<file path="src/rtl/multicycle_control_fsm_if.sv">
// Control bundle between the multi-cycle RV32I control FSM and its datapath.
// The FSM side (master) consumes opcode/flags and drives every select and enable.
interface multicycle_control_fsm_if;
  localparam int unsigned OP_W  = 7;
  localparam int unsigned SEL_W = 2;

  // Inputs to the FSM from the instruction register, ALU and memory
  logic [OP_W-1:0]  op;
  logic             Zero;
  logic             mem_ready;

  // Datapath controls
  logic             PCWrite;
  logic             AdrSrc;
  logic             MemWrite;
  logic             IRWrite;
  logic [SEL_W-1:0] ResultSrc;
  logic [SEL_W-1:0] ALUSrcA;
  logic [SEL_W-1:0] ALUSrcB;
  logic [SEL_W-1:0] ALUOp;
  logic [SEL_W-1:0] ImmSrc;
  logic             RegWrite;
  logic             illegal;

  modport master (
    input  op, Zero, mem_ready,
    output PCWrite, AdrSrc, MemWrite, IRWrite, ResultSrc,
           ALUSrcA, ALUSrcB, ALUOp, ImmSrc, RegWrite, illegal
  );

  modport slave (
    output op, Zero, mem_ready,
    input  PCWrite, AdrSrc, MemWrite, IRWrite, ResultSrc,
           ALUSrcA, ALUSrcB, ALUOp, ImmSrc, RegWrite, illegal
  );
endinterface

</file>
<file path="src/rtl/multicycle_control_fsm.sv">
// Main control FSM of the multi-cycle RV32I core: sequences the shared ALU,
// unified memory port and register file; Moore selects plus handshake-gated enables.
module multicycle_control_fsm (
  input  logic                      clk,
  input  logic                      rst,
  multicycle_control_fsm_if.master  bus,
  output logic [3:0]                state
);

  localparam int unsigned STATE_W = 4;
  localparam int unsigned OP_W    = 7;
  localparam int unsigned SEL_W   = 2;

  localparam logic [OP_W-1:0] OP_LW   = 7'b0000011;
  localparam logic [OP_W-1:0] OP_SW   = 7'b0100011;
  localparam logic [OP_W-1:0] OP_R    = 7'b0110011;
  localparam logic [OP_W-1:0] OP_IALU = 7'b0010011;
  localparam logic [OP_W-1:0] OP_BEQ  = 7'b1100011;
  localparam logic [OP_W-1:0] OP_JAL  = 7'b1101111;

  localparam logic [SEL_W-1:0] RES_ALUOUT    = 2'b00;
  localparam logic [SEL_W-1:0] RES_DATA      = 2'b01;
  localparam logic [SEL_W-1:0] RES_ALURESULT = 2'b10;

  localparam logic [SEL_W-1:0] SRCA_PC    = 2'b00;
  localparam logic [SEL_W-1:0] SRCA_OLDPC = 2'b01;
  localparam logic [SEL_W-1:0] SRCA_RS1   = 2'b10;

  localparam logic [SEL_W-1:0] SRCB_RS2  = 2'b00;
  localparam logic [SEL_W-1:0] SRCB_IMM  = 2'b01;
  localparam logic [SEL_W-1:0] SRCB_FOUR = 2'b10;

  localparam logic [SEL_W-1:0] ALUOP_ADD   = 2'b00;
  localparam logic [SEL_W-1:0] ALUOP_SUB   = 2'b01;
  localparam logic [SEL_W-1:0] ALUOP_FUNCT = 2'b10;

  localparam logic [SEL_W-1:0] IMM_I = 2'b00;
  localparam logic [SEL_W-1:0] IMM_S = 2'b01;
  localparam logic [SEL_W-1:0] IMM_B = 2'b10;
  localparam logic [SEL_W-1:0] IMM_J = 2'b11;

  typedef enum logic [STATE_W-1:0] {
    S_FETCH    = 4'd0,
    S_DECODE   = 4'd1,
    S_MEMADR   = 4'd2,
    S_MEMREAD  = 4'd3,
    S_MEMWB    = 4'd4,
    S_MEMWRITE = 4'd5,
    S_EXECUTER = 4'd6,
    S_EXECUTEI = 4'd7,
    S_ALUWB    = 4'd8,
    S_BEQ      = 4'd9,
    S_JAL      = 4'd10
  } state_t;

  state_t state_q;
  state_t state_d;

  logic is_lw;
  logic is_sw;
  logic is_r;
  logic is_ialu;
  logic is_beq;
  logic is_jal;

  // Raw (pre-reset-gating) enables produced by the output decoder
  logic pc_update;
  logic branch;
  logic ir_write_raw;
  logic mem_write_raw;
  logic reg_write_raw;
  logic illegal_raw;

  assign is_lw   = (bus.op == OP_LW);
  assign is_sw   = (bus.op == OP_SW);
  assign is_r    = (bus.op == OP_R);
  assign is_ialu = (bus.op == OP_IALU);
  assign is_beq  = (bus.op == OP_BEQ);
  assign is_jal  = (bus.op == OP_JAL);

  // State register
  always_ff @(posedge clk) begin
    if (rst) begin
      state_q <= S_FETCH;
    end else begin
      state_q <= state_d;
    end
  end

  // Next-state logic; unused codes fall back to FETCH
  always_comb begin
    state_d = S_FETCH;
    case (state_q)
      S_FETCH:    state_d = bus.mem_ready ? S_DECODE : S_FETCH;
      S_DECODE: begin
        if (is_lw || is_sw) begin
          state_d = S_MEMADR;
        end else if (is_r) begin
          state_d = S_EXECUTER;
        end else if (is_ialu) begin
          state_d = S_EXECUTEI;
        end else if (is_beq) begin
          state_d = S_BEQ;
        end else if (is_jal) begin
          state_d = S_JAL;
        end else begin
          state_d = S_FETCH;
        end
      end
      S_MEMADR: begin
        if (is_lw) begin
          state_d = S_MEMREAD;
        end else if (is_sw) begin
          state_d = S_MEMWRITE;
        end else begin
          state_d = S_FETCH;
        end
      end
      S_MEMREAD:  state_d = bus.mem_ready ? S_MEMWB : S_MEMREAD;
      S_MEMWRITE: state_d = bus.mem_ready ? S_FETCH : S_MEMWRITE;
      S_EXECUTER: state_d = S_ALUWB;
      S_EXECUTEI: state_d = S_ALUWB;
      S_JAL:      state_d = S_ALUWB;
      S_MEMWB:    state_d = S_FETCH;
      S_ALUWB:    state_d = S_FETCH;
      S_BEQ:      state_d = S_FETCH;
      default:    state_d = S_FETCH;
    endcase
  end

  // Moore selects per state; enables are gated off for the whole reset cycle
  always_comb begin
    bus.AdrSrc    = 1'b0;
    bus.ResultSrc = RES_ALUOUT;
    bus.ALUSrcA   = SRCA_PC;
    bus.ALUSrcB   = SRCB_RS2;
    bus.ALUOp     = ALUOP_ADD;
    pc_update     = 1'b0;
    branch        = 1'b0;
    ir_write_raw  = 1'b0;
    mem_write_raw = 1'b0;
    reg_write_raw = 1'b0;
    illegal_raw   = 1'b0;
    case (state_q)
      S_FETCH: begin
        bus.AdrSrc    = 1'b0;
        bus.ALUSrcA   = SRCA_PC;
        bus.ALUSrcB   = SRCB_FOUR;
        bus.ALUOp     = ALUOP_ADD;
        bus.ResultSrc = RES_ALURESULT;
        ir_write_raw  = bus.mem_ready;
        pc_update     = bus.mem_ready;
      end
      S_DECODE: begin
        bus.ALUSrcA = SRCA_OLDPC;
        bus.ALUSrcB = SRCB_IMM;
        bus.ALUOp   = ALUOP_ADD;
        illegal_raw = !(is_lw || is_sw || is_r || is_ialu || is_beq || is_jal);
      end
      S_MEMADR: begin
        bus.ALUSrcA = SRCA_RS1;
        bus.ALUSrcB = SRCB_IMM;
        bus.ALUOp   = ALUOP_ADD;
      end
      S_MEMREAD: begin
        bus.AdrSrc = 1'b1;
      end
      S_MEMWRITE: begin
        bus.AdrSrc    = 1'b1;
        mem_write_raw = bus.mem_ready;
      end
      S_MEMWB: begin
        bus.ResultSrc = RES_DATA;
        reg_write_raw = 1'b1;
      end
      S_EXECUTER: begin
        bus.ALUSrcA = SRCA_RS1;
        bus.ALUSrcB = SRCB_RS2;
        bus.ALUOp   = ALUOP_FUNCT;
      end
      S_EXECUTEI: begin
        bus.ALUSrcA = SRCA_RS1;
        bus.ALUSrcB = SRCB_IMM;
        bus.ALUOp   = ALUOP_FUNCT;
      end
      S_ALUWB: begin
        bus.ResultSrc = RES_ALUOUT;
        reg_write_raw = 1'b1;
      end
      S_BEQ: begin
        bus.ALUSrcA   = SRCA_RS1;
        bus.ALUSrcB   = SRCB_RS2;
        bus.ALUOp     = ALUOP_SUB;
        bus.ResultSrc = RES_ALUOUT;
        branch        = 1'b1;
      end
      S_JAL: begin
        bus.ALUSrcA   = SRCA_OLDPC;
        bus.ALUSrcB   = SRCB_FOUR;
        bus.ALUOp     = ALUOP_ADD;
        bus.ResultSrc = RES_ALUOUT;
        pc_update     = 1'b1;
      end
      default: begin
        bus.AdrSrc = 1'b0;
      end
    endcase

    // Branch resolves on Zero within the BEQ cycle itself
    bus.PCWrite  = ((branch & bus.Zero) | pc_update) & ~rst;
    bus.IRWrite  = ir_write_raw  & ~rst;
    bus.MemWrite = mem_write_raw & ~rst;
    bus.RegWrite = reg_write_raw & ~rst;
    bus.illegal  = illegal_raw   & ~rst;
  end

  // Immediate format follows the opcode directly, independent of state
  always_comb begin
    bus.ImmSrc = IMM_I;
    case (bus.op)
      OP_LW:   bus.ImmSrc = IMM_I;
      OP_IALU: bus.ImmSrc = IMM_I;
      OP_SW:   bus.ImmSrc = IMM_S;
      OP_BEQ:  bus.ImmSrc = IMM_B;
      OP_JAL:  bus.ImmSrc = IMM_J;
      default: bus.ImmSrc = IMM_I;
    endcase
  end

  assign state = STATE_W'(state_q);

endmodule
</file>
<file path="src/flat_wrapper.sv">
// flat-port wrapper written by rule: the top's interface ports become plain ports
module multicycle_control_fsm_flat 
  (clk, rst, state, bus_op, bus_Zero, bus_mem_ready, bus_PCWrite, bus_AdrSrc, bus_MemWrite, bus_IRWrite, bus_ResultSrc, bus_ALUSrcA, bus_ALUSrcB, bus_ALUOp, bus_ImmSrc, bus_RegWrite, bus_illegal);
  multicycle_control_fsm_if bus_i ();
  input  logic clk;
  input  logic rst;
  output logic [3:0] state;
  input wire logic [$bits(bus_i.op)-1:0] bus_op;
  input wire logic [$bits(bus_i.Zero)-1:0] bus_Zero;
  input wire logic [$bits(bus_i.mem_ready)-1:0] bus_mem_ready;
  output wire logic [$bits(bus_i.PCWrite)-1:0] bus_PCWrite;
  output wire logic [$bits(bus_i.AdrSrc)-1:0] bus_AdrSrc;
  output wire logic [$bits(bus_i.MemWrite)-1:0] bus_MemWrite;
  output wire logic [$bits(bus_i.IRWrite)-1:0] bus_IRWrite;
  output wire logic [$bits(bus_i.ResultSrc)-1:0] bus_ResultSrc;
  output wire logic [$bits(bus_i.ALUSrcA)-1:0] bus_ALUSrcA;
  output wire logic [$bits(bus_i.ALUSrcB)-1:0] bus_ALUSrcB;
  output wire logic [$bits(bus_i.ALUOp)-1:0] bus_ALUOp;
  output wire logic [$bits(bus_i.ImmSrc)-1:0] bus_ImmSrc;
  output wire logic [$bits(bus_i.RegWrite)-1:0] bus_RegWrite;
  output wire logic [$bits(bus_i.illegal)-1:0] bus_illegal;
  assign bus_i.op = bus_op;
  assign bus_i.Zero = bus_Zero;
  assign bus_i.mem_ready = bus_mem_ready;
  assign bus_PCWrite = bus_i.PCWrite;
  assign bus_AdrSrc = bus_i.AdrSrc;
  assign bus_MemWrite = bus_i.MemWrite;
  assign bus_IRWrite = bus_i.IRWrite;
  assign bus_ResultSrc = bus_i.ResultSrc;
  assign bus_ALUSrcA = bus_i.ALUSrcA;
  assign bus_ALUSrcB = bus_i.ALUSrcB;
  assign bus_ALUOp = bus_i.ALUOp;
  assign bus_ImmSrc = bus_i.ImmSrc;
  assign bus_RegWrite = bus_i.RegWrite;
  assign bus_illegal = bus_i.illegal;
  multicycle_control_fsm u_core (.clk(clk), .rst(rst), .bus(bus_i), .state(state));
endmodule
</file>
<file path="config.mk">
export PLATFORM = ihp-sg13g2
export DESIGN_NAME = multicycle_control_fsm_flat
export DESIGN_NICKNAME = d
export VERILOG_FILES = /design/src/rtl/multicycle_control_fsm_if.sv /design/src/rtl/multicycle_control_fsm.sv /design/src/flat_wrapper.sv
export SDC_FILE = /design/constraint.sdc
export NUM_CORES = 1
export LEC_CHECK = 0
export ABC_AREA = 1
export BUFFER_PORTS_ARGS = -buffer_cell sg13g2_buf_4
export CAP_MARGIN = 15
export CORE_AREA = 18 18 81 84
export CTS_CLUSTER_DIAMETER = 120
export CTS_CLUSTER_SIZE = 7
export DETAILED_ROUTE_END_ITERATION = 10
export DIE_AREA = 0 0 99 102
export PLACE_DENSITY = 0.48
export SYNTH_ARGS = -nofsm -noshare
export SYNTH_HDL_FRONTEND = slang
export SYNTH_SLANG_ARGS = --single-unit
</file>
<file path="constraint.sdc">
create_clock -name clk -period 1.33 [get_ports clk]
set_clock_uncertainty 0.2 [all_clocks]
set_input_delay 0.0665 -clock clk [delete_from_list [all_inputs] [get_ports clk]]
set_output_delay 0.0665 -clock clk [all_outputs]
set_load 0.02 [all_outputs]
</file>
# Yosys cells after proc, flatten, opt, wreduce, memory -nomap -nowiden
# Cells that the tools add are included.
# word_totals
regBits	4
input_bits	11
# op_classes
bitwise	8
mux	23
reduce_logical	15
eq_ne	16
# op_table
op	count
2-to-1 mux 4 bit	6
case mux 4 bit (6 select lines)	1
equality test 4 x 3 -> 1 bit (second input constant)	4
case mux 2 bit (2 select lines)	4
equality test 7 x 6 -> 1 bit (second input constant)	2
equality test 7 bit (second input constant)	2
equality test 4 bit (second input constant)	3
OR reduction 2 bit	5
2-to-1 mux 3 bit	3
equality test 4 x 2 -> 1 bit (second input constant)	2
equality test 7 x 2 -> 1 bit (second input constant)	1
equality test 7 x 5 -> 1 bit (second input constant)	1
2-to-1 mux 1 bit	7
AND 1 bit	6
case mux 2 bit (3 select lines)	1
OR reduction 3 bit	2
logical OR 1 bit	5
equality test 4 x 1 -> 1 bit (second input constant)	1
logical NOT 4 bit	1
OR reduction 4 bit	1
case mux 1 bit (2 select lines)	1
logical NOT 1 bit	1
inverter 1 bit	1
OR 1 bit	1

# Longest topological paths before layout
# Gate-level depths: netlist of run 1.
# depth
word_depth	9
depth_mapped	9

# Worst setup path before layout of run 1
# Ideal clock, no wire load.
# synth_timing
path_type	flip-flop to output port
from	register u_core.state_q[0] (netlist: u_core.state[0])
to	output bus_illegal
n_path_buf	1
slack_ps	126
stages_incl_launch_ff	7
arrival_ps	937
cell_sequence	dfrbpq_1 inv_1 nor2_2 and2_1 buf_8 inv_2 nor4_1
# synth_via
elab_chain_len	3
# synth_lines
item	line_no	text
start: declaration	multicycle_control_fsm.sv:56	state_t state_q;
start signal: assignment	multicycle_control_fsm.sv:86	state_q <= state_d;
equality test 4 x 1 -> 1 bit	multicycle_control_fsm.sv:144	case (state_q)
2-to-1 mux 1 bit	multicycle_control_fsm.sv:144	
AND 1 bit	multicycle_control_fsm.sv:214	bus.illegal = illegal_raw & ~rst;
end: declaration	flat_wrapper.sv:21	output wire logic [$bits(bus_i.illegal)-1:0] bus_illegal;
# Every way passes these cells.

# Worst setup path in the final report of run 1
# layout_timing
from	register u_core.state_q[2] (netlist: u_core.state[2])
to	output bus_illegal
# Same word-level chain as after synthesis.

==> results of run 1 <==
-- layer usage --
metal / up-vias / wire [um]
Metal1: 358 / -
Metal4: 0 / 16
Metal5: - / 0
Metal3: 4 / 1345
Metal2: 264 / 1269
-- area by class of cell --
cell class,count,share of cell area
clock buffers,3,0.01875
inverters,16,0.06625
multi-input cells,70,0.4263
flip-flops and latches,4,0.1363
tie cells,4,0.02000
repair buffers,34,0.3325
-- metrics by stage --
stage               hold WS (ns)  utilization  instance area (um2)  std cells  total power [uW]
floorplan               -0.01202            -                954.4         95             221.8
global placement         0.09085       0.3407                 1366        124             272.2
detailed placement       0.09207       0.3407                 1366        124             272.4
CTS                      0.03658       0.3561                 1428        129             348.8
global route             0.06204       0.3620                 1452        131             369.0
finish                   0.03126       0.3620                 1452        131             348.2
-- report_power, final --
| group | switching, uW | internal [uW] |
|---|---|---|
| Sequential | 3.77 | 168 |
| Clock | 26.9 | 43.9 |
| Combinational | 53.9 | 52.0 |
-- cell families after synthesis --
logic type      Yosys count  share of synthesized area
other cells               1                   0.007782
buf+inv                  17                     0.1284
compound gates            7                    0.06809
simple gates             63                     0.5856
flops                     4                     0.2101
-- layout by cell type (no fill, tap or decap), types with 3 or more instances in the layout --
cell,netlist,layout
buf_4,0,30
nand3_1,6,6
inv_1,11,11
nand2_2,5,6
buf_2,0,3
tiehi,1,4
a21oi_1,3,3
o21ai_1,4,4
nor2_1,12,11
inv_2,5,5
dfrbpq_1,4,3
nand2_1,23,22
nor2_2,8,9
-- critical path: stages, from the launching register on --
cell and delay [ns]:
dfrbpq_1 0.22, nor2_2 0.13, and2_2 0.14, inv_2 0.04
nor4_1 0.14, buf_4 0.15
-- path summary, 6_finish.rpt --
kind | from | end
hold / removal | rst | u_core.state[0]
setup reg to reg | u_core.state[2] | u_core.state[1]
hold reg to reg | u_core.state[0] | u_core.state[1]
setup / recovery | u_core.state[2] | bus_illegal
-- repair_timing --
action / 4_1_cts / 5_1_grt
hold endpoints to repair: 2 / 0
pin swaps: 0 / 2
hold buffers: 2 / 0
setup endpoints to repair: 1 / 3
gates resized for setup: 1 / 3
setup buffers: 0 / 2
==> implementation parameters, run 1 <==
Parameter                              Value

Floorplan
  Area of the core    4010 um2
  Initial standard-cell utilization of the core    0.2326
  Count of boundary I/O pins    31
  Die span in y    between 100 and 150 um
  Chip Width    99 um
  Full die area    about 10,000 um2
  Tap cells    0
  Standard-cell row count    17

Global routing
  First-pass GRT wire length    4348 um
  Global route total overflow    0
  Metal3 track demand over resource    0.06392
  Most congested layer reported by global routing    Metal2
  Metal4 layer usage reported by global route    0
  Total Routing Usage GR    0.03796
  Largest net degree at the start of global routing    8
  Global Route Metal2 Usage    0.09027
  Vias in the first global route    698
  Initial antenna violation count    0

Yosys
  Synthesis warning total    1
  Post-synth top area share    0.2101
  Post-synthesis instance area    932.6 um2
  Sequential cell area fraction in the yosys report    0.2101
  Yosys top cell by area    dfrbpq_1
  Number of standard cells after synthesis    92
  Synthesized area per cell    just over 10 um2
  Distinct cell type count of the synthesized netlist    18
  Library cell with the highest instance count after synthesis    nand2_1
  Synth top cells by count    nand2_1, nor2_1, inv_1
  Dominant register cell in the synthesized netlist    dfrbpq_1
  Synth top area cells    dfrbpq_1, nand2_1, nor2_1, nor2_2, inv_1
  Number of synthesized register bits    4

STA
  Max Clock Freq    819.1 MHz
  Worst slew margin relative to its limit    0.9117
  Max-fanout violation count    0
  Pins Over Slew Limit    0
  Worst path setup slack after routing    ~0.11 ns
  Slew of the pin with the lowest slew margin    0.2215 ns
  Time the worst path needs with I/O delays and setup    1.221 ns
  Fin crit share    0.9180
  Final hold violations    0
  Total negative slack    0 ns
  Final setup fails    0
  Unrepaired setup endpoints after global routing    no

Place
  Number of port buffers    30
  Half-perimeter wire length after detailed placement    about 2300 um
  DP Worst Slack    0.1473 ns
  Placer's final routability congestion estimate    0.5076

Power and ir drop
  Worst IR Drop VDD    0.0008549 V
  P_leak    0.1670 uW
  Areal power density over the cells    239.9 nW/um2

Critical path
  Crit path required time    1.06 ns
  Worst endpoint data arrival time    0.95 ns
  Crit path launch type    register
  Path depth of the worst reg2reg path    8
  Crit end category    output port
  Largest fanout on the critical path    5
  Worst reg-to-reg setup slack    0.15 ns
  Category of the most critical setup path    register to output port

Clocking
  Clock tree root driver cell    buf_2
  Number of buffers created by CTS    3
  Number of levels the H-tree was split into    1
  Max Root-Sink Buffers    2
  TritonCTS sink count    4
  Clock tree from TritonCTS    done
  Clock latency on the worst-skew pair    0.13 ns
  Clock transition at path regs    roughly 0.030 ns

Routing
  Post-detailed-routing wire length    between 2000 and 3000 um
  Pre-Repair DR Iteration Count    3
  Routed WL per cell    around 20 um
  Drt first-iter violations    30
  Drc violations    0
  Vias per cell    4.779
  DRT antenna net count    0
  Via count    626

Min path
  Kind of path behind the tightest hold check    input pin to register
  Hold Path Depth    4

Final layout
  Register area    197.8 um2
  Fraction of layout instances using a drive strength above 1    0.4275
  NumNets Final    144
  Antenna diode instance count    0
  Flip-flop count of the largest register, all copies and words added    4
  Multi-input combinational cell area    around 620 um2
  Area Growth Syn to Fin    55.64%
  FILL cells    282

Outcome
  Outcome    completed

Flow run
  Number of max-cap violations    0
Power figures use the tool's default switching activity.
==> run 2, diff against run 1 <==
REMOVE_ABC_BUFFERS = 1   (was unset)
==> run 2 against run 1 <==
  * Clock-buffer cell count did not move
  * Critical path depth did not move
  * Highest routed layer unchanged
  * Setup slack improved by 0.0093 ns
  * Worst hold slack got worse by 0.00076 ns
  * Via count rose by 6.9%
  * Clock power rose by 3.0%
  * Routed wire length fell by 3.8%
  * Sequential power barely moved
  * First-iteration DRC count rose by 33%
  * Utilization rose by 0.54 points
  * Cell count rose by 2.3%
==> implementation parameters, run 2 (same netlist as run 1, synthesis figures left out) <==
Parameter                              Value

Final layout
  Fin area    1473 um2 (+1.5%)
  Area Growth Syn to Fin    57.98%
  NumNets Final    147 (+2.1%)
  Post-layout utilization of the core    0.3674 (+0.005430)
  Leading cell type in the layout, fill and taps excluded    buf_4
  Fraction of layout instances using a drive strength above 1    0.4179 (-0.009570)
  Antenna diode instance count    0 (unchanged)
  Flip-flop count of the largest register, all copies and words added    4 (unchanged)
  Most used cells in the layout excluding fill and tap cells    buf_4, nand2_1, inv_1, nor2_1, nor2_2

Clocking
  Max Root-Sink Buffers    2 (unchanged)
  Clock tree root driver cell    buf_2
  Number of buffers created by CTS    3 (unchanged)
  Clock tree from TritonCTS    done
  Clock transition at path regs    0.03 ns (about the same)
  Number of levels the H-tree was split into    1 (unchanged)
  TritonCTS sink count    4 (unchanged)
  Clock latency on the worst-skew pair    0.14 ns (about the same)

Critical path
  Gate family responsible for the most delay along the worst path    simple AND/OR/NAND/NOR gates
  Worst endpoint data arrival time    0.95 ns (about the same)
  Crit path launch type    register
  Largest fanout on the critical path    5 (unchanged)
  Critical-path top delay cell    dfrbpq_1
  Ordered cell list for the critical path    nor2_2 > and2_2 > inv_2 > nor4_1 > buf_4
  Maximum single-stage delay on the critical path    0.21 ns (about the same)
  Crit path required time    1.06 ns (about the same)
  Category of the most critical setup path    register to output port
  Combined buffer and inverter count along the critical path    2 (unchanged)
  Crit end category    output port

Routing
  Wire length the detailed router placed on Metal2    1344 um (+5.9%)
  DRT antenna net count    0 (unchanged)
  Vias per cell    4.993 (+4.5%)
  Drt first-iter violations    40 (+33%)
  Drc violations    0 (unchanged)
  Uppermost layer routed    Metal4
  Post-detailed-routing wire length    2531 um (-3.8%)
  Routed WL per cell    18.89 um (-6.0%)
  Pre-Repair DR Iteration Count    2 (-1)
  WL Metal4    6 um (-63%)
  Via count    669 (+6.9%)
  Detail Route Metal3 WL    1179 um (-12%)

Global routing
  Largest net degree at the start of global routing    8 (unchanged)
  Initial antenna violation count    0 (unchanged)
  Vias in the first global route    647 (-7.3%)
  Total Routing Usage GR    0.03630 (-0.001669)
  Global route total overflow    0 (unchanged)
  First-pass GRT wire length    4003 um (-7.9%)

Outcome
  Outcome    completed

STA
  Max Clock Freq    825.3 MHz (+0.77%)
  Total negative slack    0 ns (unchanged)
  Worst slew margin relative to its limit    0.9105 (-0.001129)
  Final setup fails    0 (unchanged)
  Max-fanout violation count    0 (unchanged)
  Fin crit share    0.9110 (-0.006971)
  Time the worst path needs with I/O delays and setup    1.212 ns (-0.009272 ns)
  Pins Over Slew Limit    0 (unchanged)
  Slew of the pin with the lowest slew margin    0.2243 ns (+0.002831 ns)
  Final hold violations    0 (unchanged)

Floorplan
  Tap cells    0 (unchanged)
  Count of boundary I/O pins    31 (unchanged)
  Full die area    10,100 um2 (unchanged)
  Standard-cell row count    17 (unchanged)
  Area of the core    4010 um2 (unchanged)
  Die span in y    102 um (unchanged)
  Initial standard-cell utilization of the core    0.2326 (unchanged)
  Chip Width    99 um (unchanged)

Place
  Placer's final routability congestion estimate    0.4932 (-2.8%)
  Instance area at placement    1366 um2 (unchanged)
  Number of port buffers    30 (unchanged)
  Half-perimeter wire length after detailed placement    2151 um (-4.5%)

Power and ir drop
  Areal power density over the cells    238.4 nW/um2 (-0.61%)
  Worst IR Drop VDD    0.001800 V (+110%)
  P_leak    0.1634 uW (-2.2%)

Min path
  Kind of path behind the tightest hold check    input pin to register

Flow run
  Number of max-cap violations    0 (unchanged)
[run 2: metal layers]
metal,vias to the layer above,GRT usage
Metal2,300,0.09262
Metal3,2,0.05611
Metal1,367,-
Metal4,0,0
Metal5,-,0
[run 2: cell type report]
type	instances	area, um2
fill	298	2537
multi-input combinational	70	618.7
timing repair buffer	37	504.4
sequential	4	197.8
inverter	16	96.16
tie	4	29.03
clock buffer	3	27.22
[run 2: worst paths after layout]
kind	startpoint	endpoint	slack [ns]	cells past startpoint
min reg2reg	u_core.state[0]	u_core.state[1]	0.27	4
max reg2reg	u_core.state[2]	u_core.state[1]	0.15	6
min	rst	u_core.state[0]	0.03	4
max	u_core.state[2]	bus_illegal	0.12	5
[run 2: repair_timing]
item | in CTS | in global routing
resized for setup | 1 | 3
hold endpoints to repair | 2 | 0
endpoints found under the setup margin | 1 | 2
setup buffers | 0 | 5
pin swaps | 0 | 2
hold buffers | 2 | 0
[run 2: worst register-to-register path, stage delays in order, from the launching register on]
cell      delay [ns]
dfrbpq_1        0.23
nor2_2          0.09
buf_1           0.08
buf_1           0.07
nand2b_2        0.10
o21ai_1         0.20
nor2_1          0.08
[run 2: stage by stage]
| step | setup slack (ns) | instances | hold slack [ns] | total power (uW) |
|---|---|---|---|---|
| global route | -0.002359 | 134 | 0.04384 | 375.3 |
| global placement | 0.1718 | 124 | 0.08518 | 271.9 |
| CTS | 0.01679 | 129 | 0.03694 | 349.6 |
| floorplan | 0.1424 | 94 | -0.01202 | 217.6 |
| detailed placement | 0.1540 | 124 | 0.08505 | 271.7 |
| finish | 0.1184 | 134 | 0.03050 | 351.2 |
[run 2: power by group]
| part | internal (uW) | switching (uW) |
|---|---|---|
| combinational | 53.1 | 53.9 |
| sequential | 168 | 3.71 |
| clock | 43.9 | 28.9 |
| total | 265 | 86.5 |
==> run 3, diff against run 2 <==
PLACE_DENSITY = unset   (was 0.48)
REMOVE_ABC_BUFFERS = unset   (was 1)
==> run 3 against run 2 <==
  * Sequential share of layout area did not move
  * Worst hold slack worse by 0.0055 ns
  * Combinational power hardly changed
  * Largest cell class unchanged
  * Largest power group unchanged
  * Highest routed layer unchanged
==> implementation parameters, run 3 (same netlist as run 1, synthesis figures left out) <==
Parameter                              Value

Floorplan
  Initial standard-cell utilization of the core    0.2326 (unchanged)
  Count of boundary I/O pins    31 (unchanged)
  Standard-cell row count    17 (unchanged)
  Tap cells    0 (unchanged)
  Full die area    10,100 um2 (unchanged)
  Area of the core    4010 um2 (unchanged)
  Die span in y    102 um (unchanged)
  Chip Width    99 um (unchanged)

Clocking
  Max Root-Sink Buffers    2 (unchanged)
  Clock transition at path regs    0.03 ns (about the same)
  Clock latency on the worst-skew pair    0.14 ns (about the same)
  Clock tree from TritonCTS    done
  Number of levels the H-tree was split into    1 (unchanged)
  Clock tree root driver cell    buf_2
  Number of buffers created by CTS    3 (unchanged)
  TritonCTS sink count    4 (unchanged)

STA
  Pins Over Slew Limit    0 (unchanged)
  Final hold violations    0 (unchanged)
  Final setup fails    0 (unchanged)
  Worst slew margin relative to its limit    0.9083 (-0.002251)
  Unrepaired setup endpoints after global routing    no
  Slew of the pin with the lowest slew margin    0.2300 ns (+0.005646 ns)
  Time the worst path needs with I/O delays and setup    1.256 ns (+0.04427 ns)
  Fin crit share    0.9443 (+0.03329)
  Worst hold slack after final layout    0.02503 ns (-0.005462 ns)
  Total negative slack    0 ns (unchanged)
  Max Clock Freq    796.2 MHz (-3.5%)
  Max-fanout violation count    0 (unchanged)

Global routing
  Total Routing Usage GR    0.03671 (+0.0004172)
  Most congested layer reported by global routing    Metal2
  Vias in the first global route    707 (+9.3%)
  Global route total overflow    0 (unchanged)
  Metal4 layer usage reported by global route    0 (unchanged)
  Metal3 track demand over resource    0.05760 (+0.001486)
  Largest net degree at the start of global routing    8 (unchanged)
  Initial antenna violation count    0 (unchanged)
  First-pass GRT wire length    4068 um (+1.6%)
  Global Route Metal2 Usage    0.09262 (unchanged)

Power and ir drop
  Worst IR Drop VDD    0.004011 V (+120%)
  Switching power    91.40 uW (+5.6%)
  Design internal power    264.7 uW (about the same)
  Relative contribution of sequential cells to total power    0.482 (-0.006)
  Areal power density over the cells    241.8 nW/um2 (+1.4%)
  Combinational share of power    0.302 (-0.003)
  Clk pwr share    0.216 (+0.008)
  P_leak    0.1662 uW (+1.7%)
  Overall power after layout    356.2 uW (+1.4%)
  Sw Share    0.2566 (+0.01023)

Critical path
  Maximum single-stage delay on the critical path    0.22 ns (about the same)
  Largest fanout on the critical path    6 (+1)
  Crit path required time    1.06 ns (about the same)
  Combined buffer and inverter count along the critical path    2 (unchanged)
  Crit path launch type    register
  Category of the most critical setup path    register to output port
  Gate family responsible for the most delay along the worst path    simple AND/OR/NAND/NOR gates
  Crit end category    output port
  Critical-path top delay cell    dfrbpq_1
  Ordered cell list for the critical path    nor2_2 > and2_2 > inv_2 > nor4_1 > buf_4
  Worst endpoint data arrival time    0.99 ns (+0.04 ns)

Final layout
  Leading cell type in the layout, fill and taps excluded    buf_4
  FILL cells    285 (-4.4%)
  Multi-input combinational cell area    618.7 um2 (unchanged)
  Fin area    1473 um2 (unchanged)
  Antenna diode instance count    0 (unchanged)
  Final std cells w/o fill    134 (unchanged)
  Area Growth Syn to Fin    57.98% (unchanged)
  Fraction of layout instances using a drive strength above 1    0.4179 (unchanged)
  NumNets Final    147 (unchanged)
  Register area    197.8 um2 (unchanged)
  Most used cells in the layout excluding fill and tap cells    buf_4, nand2_1, inv_1, nor2_1, nor2_2
  Flip-flop count of the largest register, all copies and words added    4 (unchanged)

Place
  Number of port buffers    30 (unchanged)
  Instance area at placement    1366 um2 (unchanged)
  Half-perimeter wire length after detailed placement    2137 um (-0.61%)
  DP Cell Count    124 (unchanged)
  Placer's final routability congestion estimate    0.5314 (+7.7%)

Min path
  Kind of path behind the tightest hold check    input pin to register

Routing
  Pre-Repair DR Iteration Count    3 (+1)
  Via count    660 (-1.3%)
  Post-detailed-routing wire length    2619 um (+3.5%)
  Drc violations    0 (unchanged)
  DRT antenna net count    0 (unchanged)
  Routed WL per cell    19.54 um (+3.5%)
  Vias per cell    4.925 (-1.3%)
  Drt first-iter violations    75 (+88%)

Outcome
  Outcome    completed

Flow run
  Number of max-cap violations    0 (unchanged)
## run 3: area by class of cell
cell class                      count  share of cell area
Multi-Input combinational cell     70              0.4200
Timing Repair Buffer               37              0.3424
Inverter                           16             0.06527
Tie cell                            4             0.01970
Clock buffer                        3             0.01847
Sequential cell                     4              0.1342
## run 3: worst min-delay path, delay by kind of cell
kind            cells  cell delay [ns]
buf+inv             2             0.12
compound gates      2             0.15
## run 3: power groups by stage
stage | combinational (uW) | clock [uW] | sequential (uW)
3_3_place_gp | 98.3 | 0 | 171
3_5_place_dp | 99.3 | 0 | 172
5_1_grt | 117 | 82.2 | 172
4_1_cts | 103 | 77.0 | 171
6_report | 108 | 77.0 | 172
2_1_floorplan | 48.7 | 0 | 173
## run 3: worst paths after layout
path,end,slack [ns],start,cells past startpoint
setup reg to reg,u_core.state[1],0.15,u_core.state[2],8
hold / removal,u_core.state[0],0.03,rst,4
hold reg to reg,u_core.state[1],0.29,u_core.state[0],4
setup / recovery,bus_illegal,0.07,u_core.state[2],5
## run 3: per-stage QoR
step	setup slack [ns]	utilization
after floorplan	0.1262	-
after global placement	0.1873	0.3407
after detailed placement	0.1465	0.3407
after CTS	0.001073	0.3561
after global routing	0.00006906	0.3674
final	0.07409	0.3674
## run 3: layer usage
layer	vias up	wire length, um
Metal3	2	1224
Metal5	-	0
Metal4	0	1
Metal1	364	-
Metal2	294	1392
## run 3: what timing repair did
item	4_1_cts	5_1_grt
endpoints found under the hold margin	2	0
resized for setup	1	3
pin swaps	0	1
hold buffers	2	0
setup buffers	0	5
setup endpoints to repair	2	3
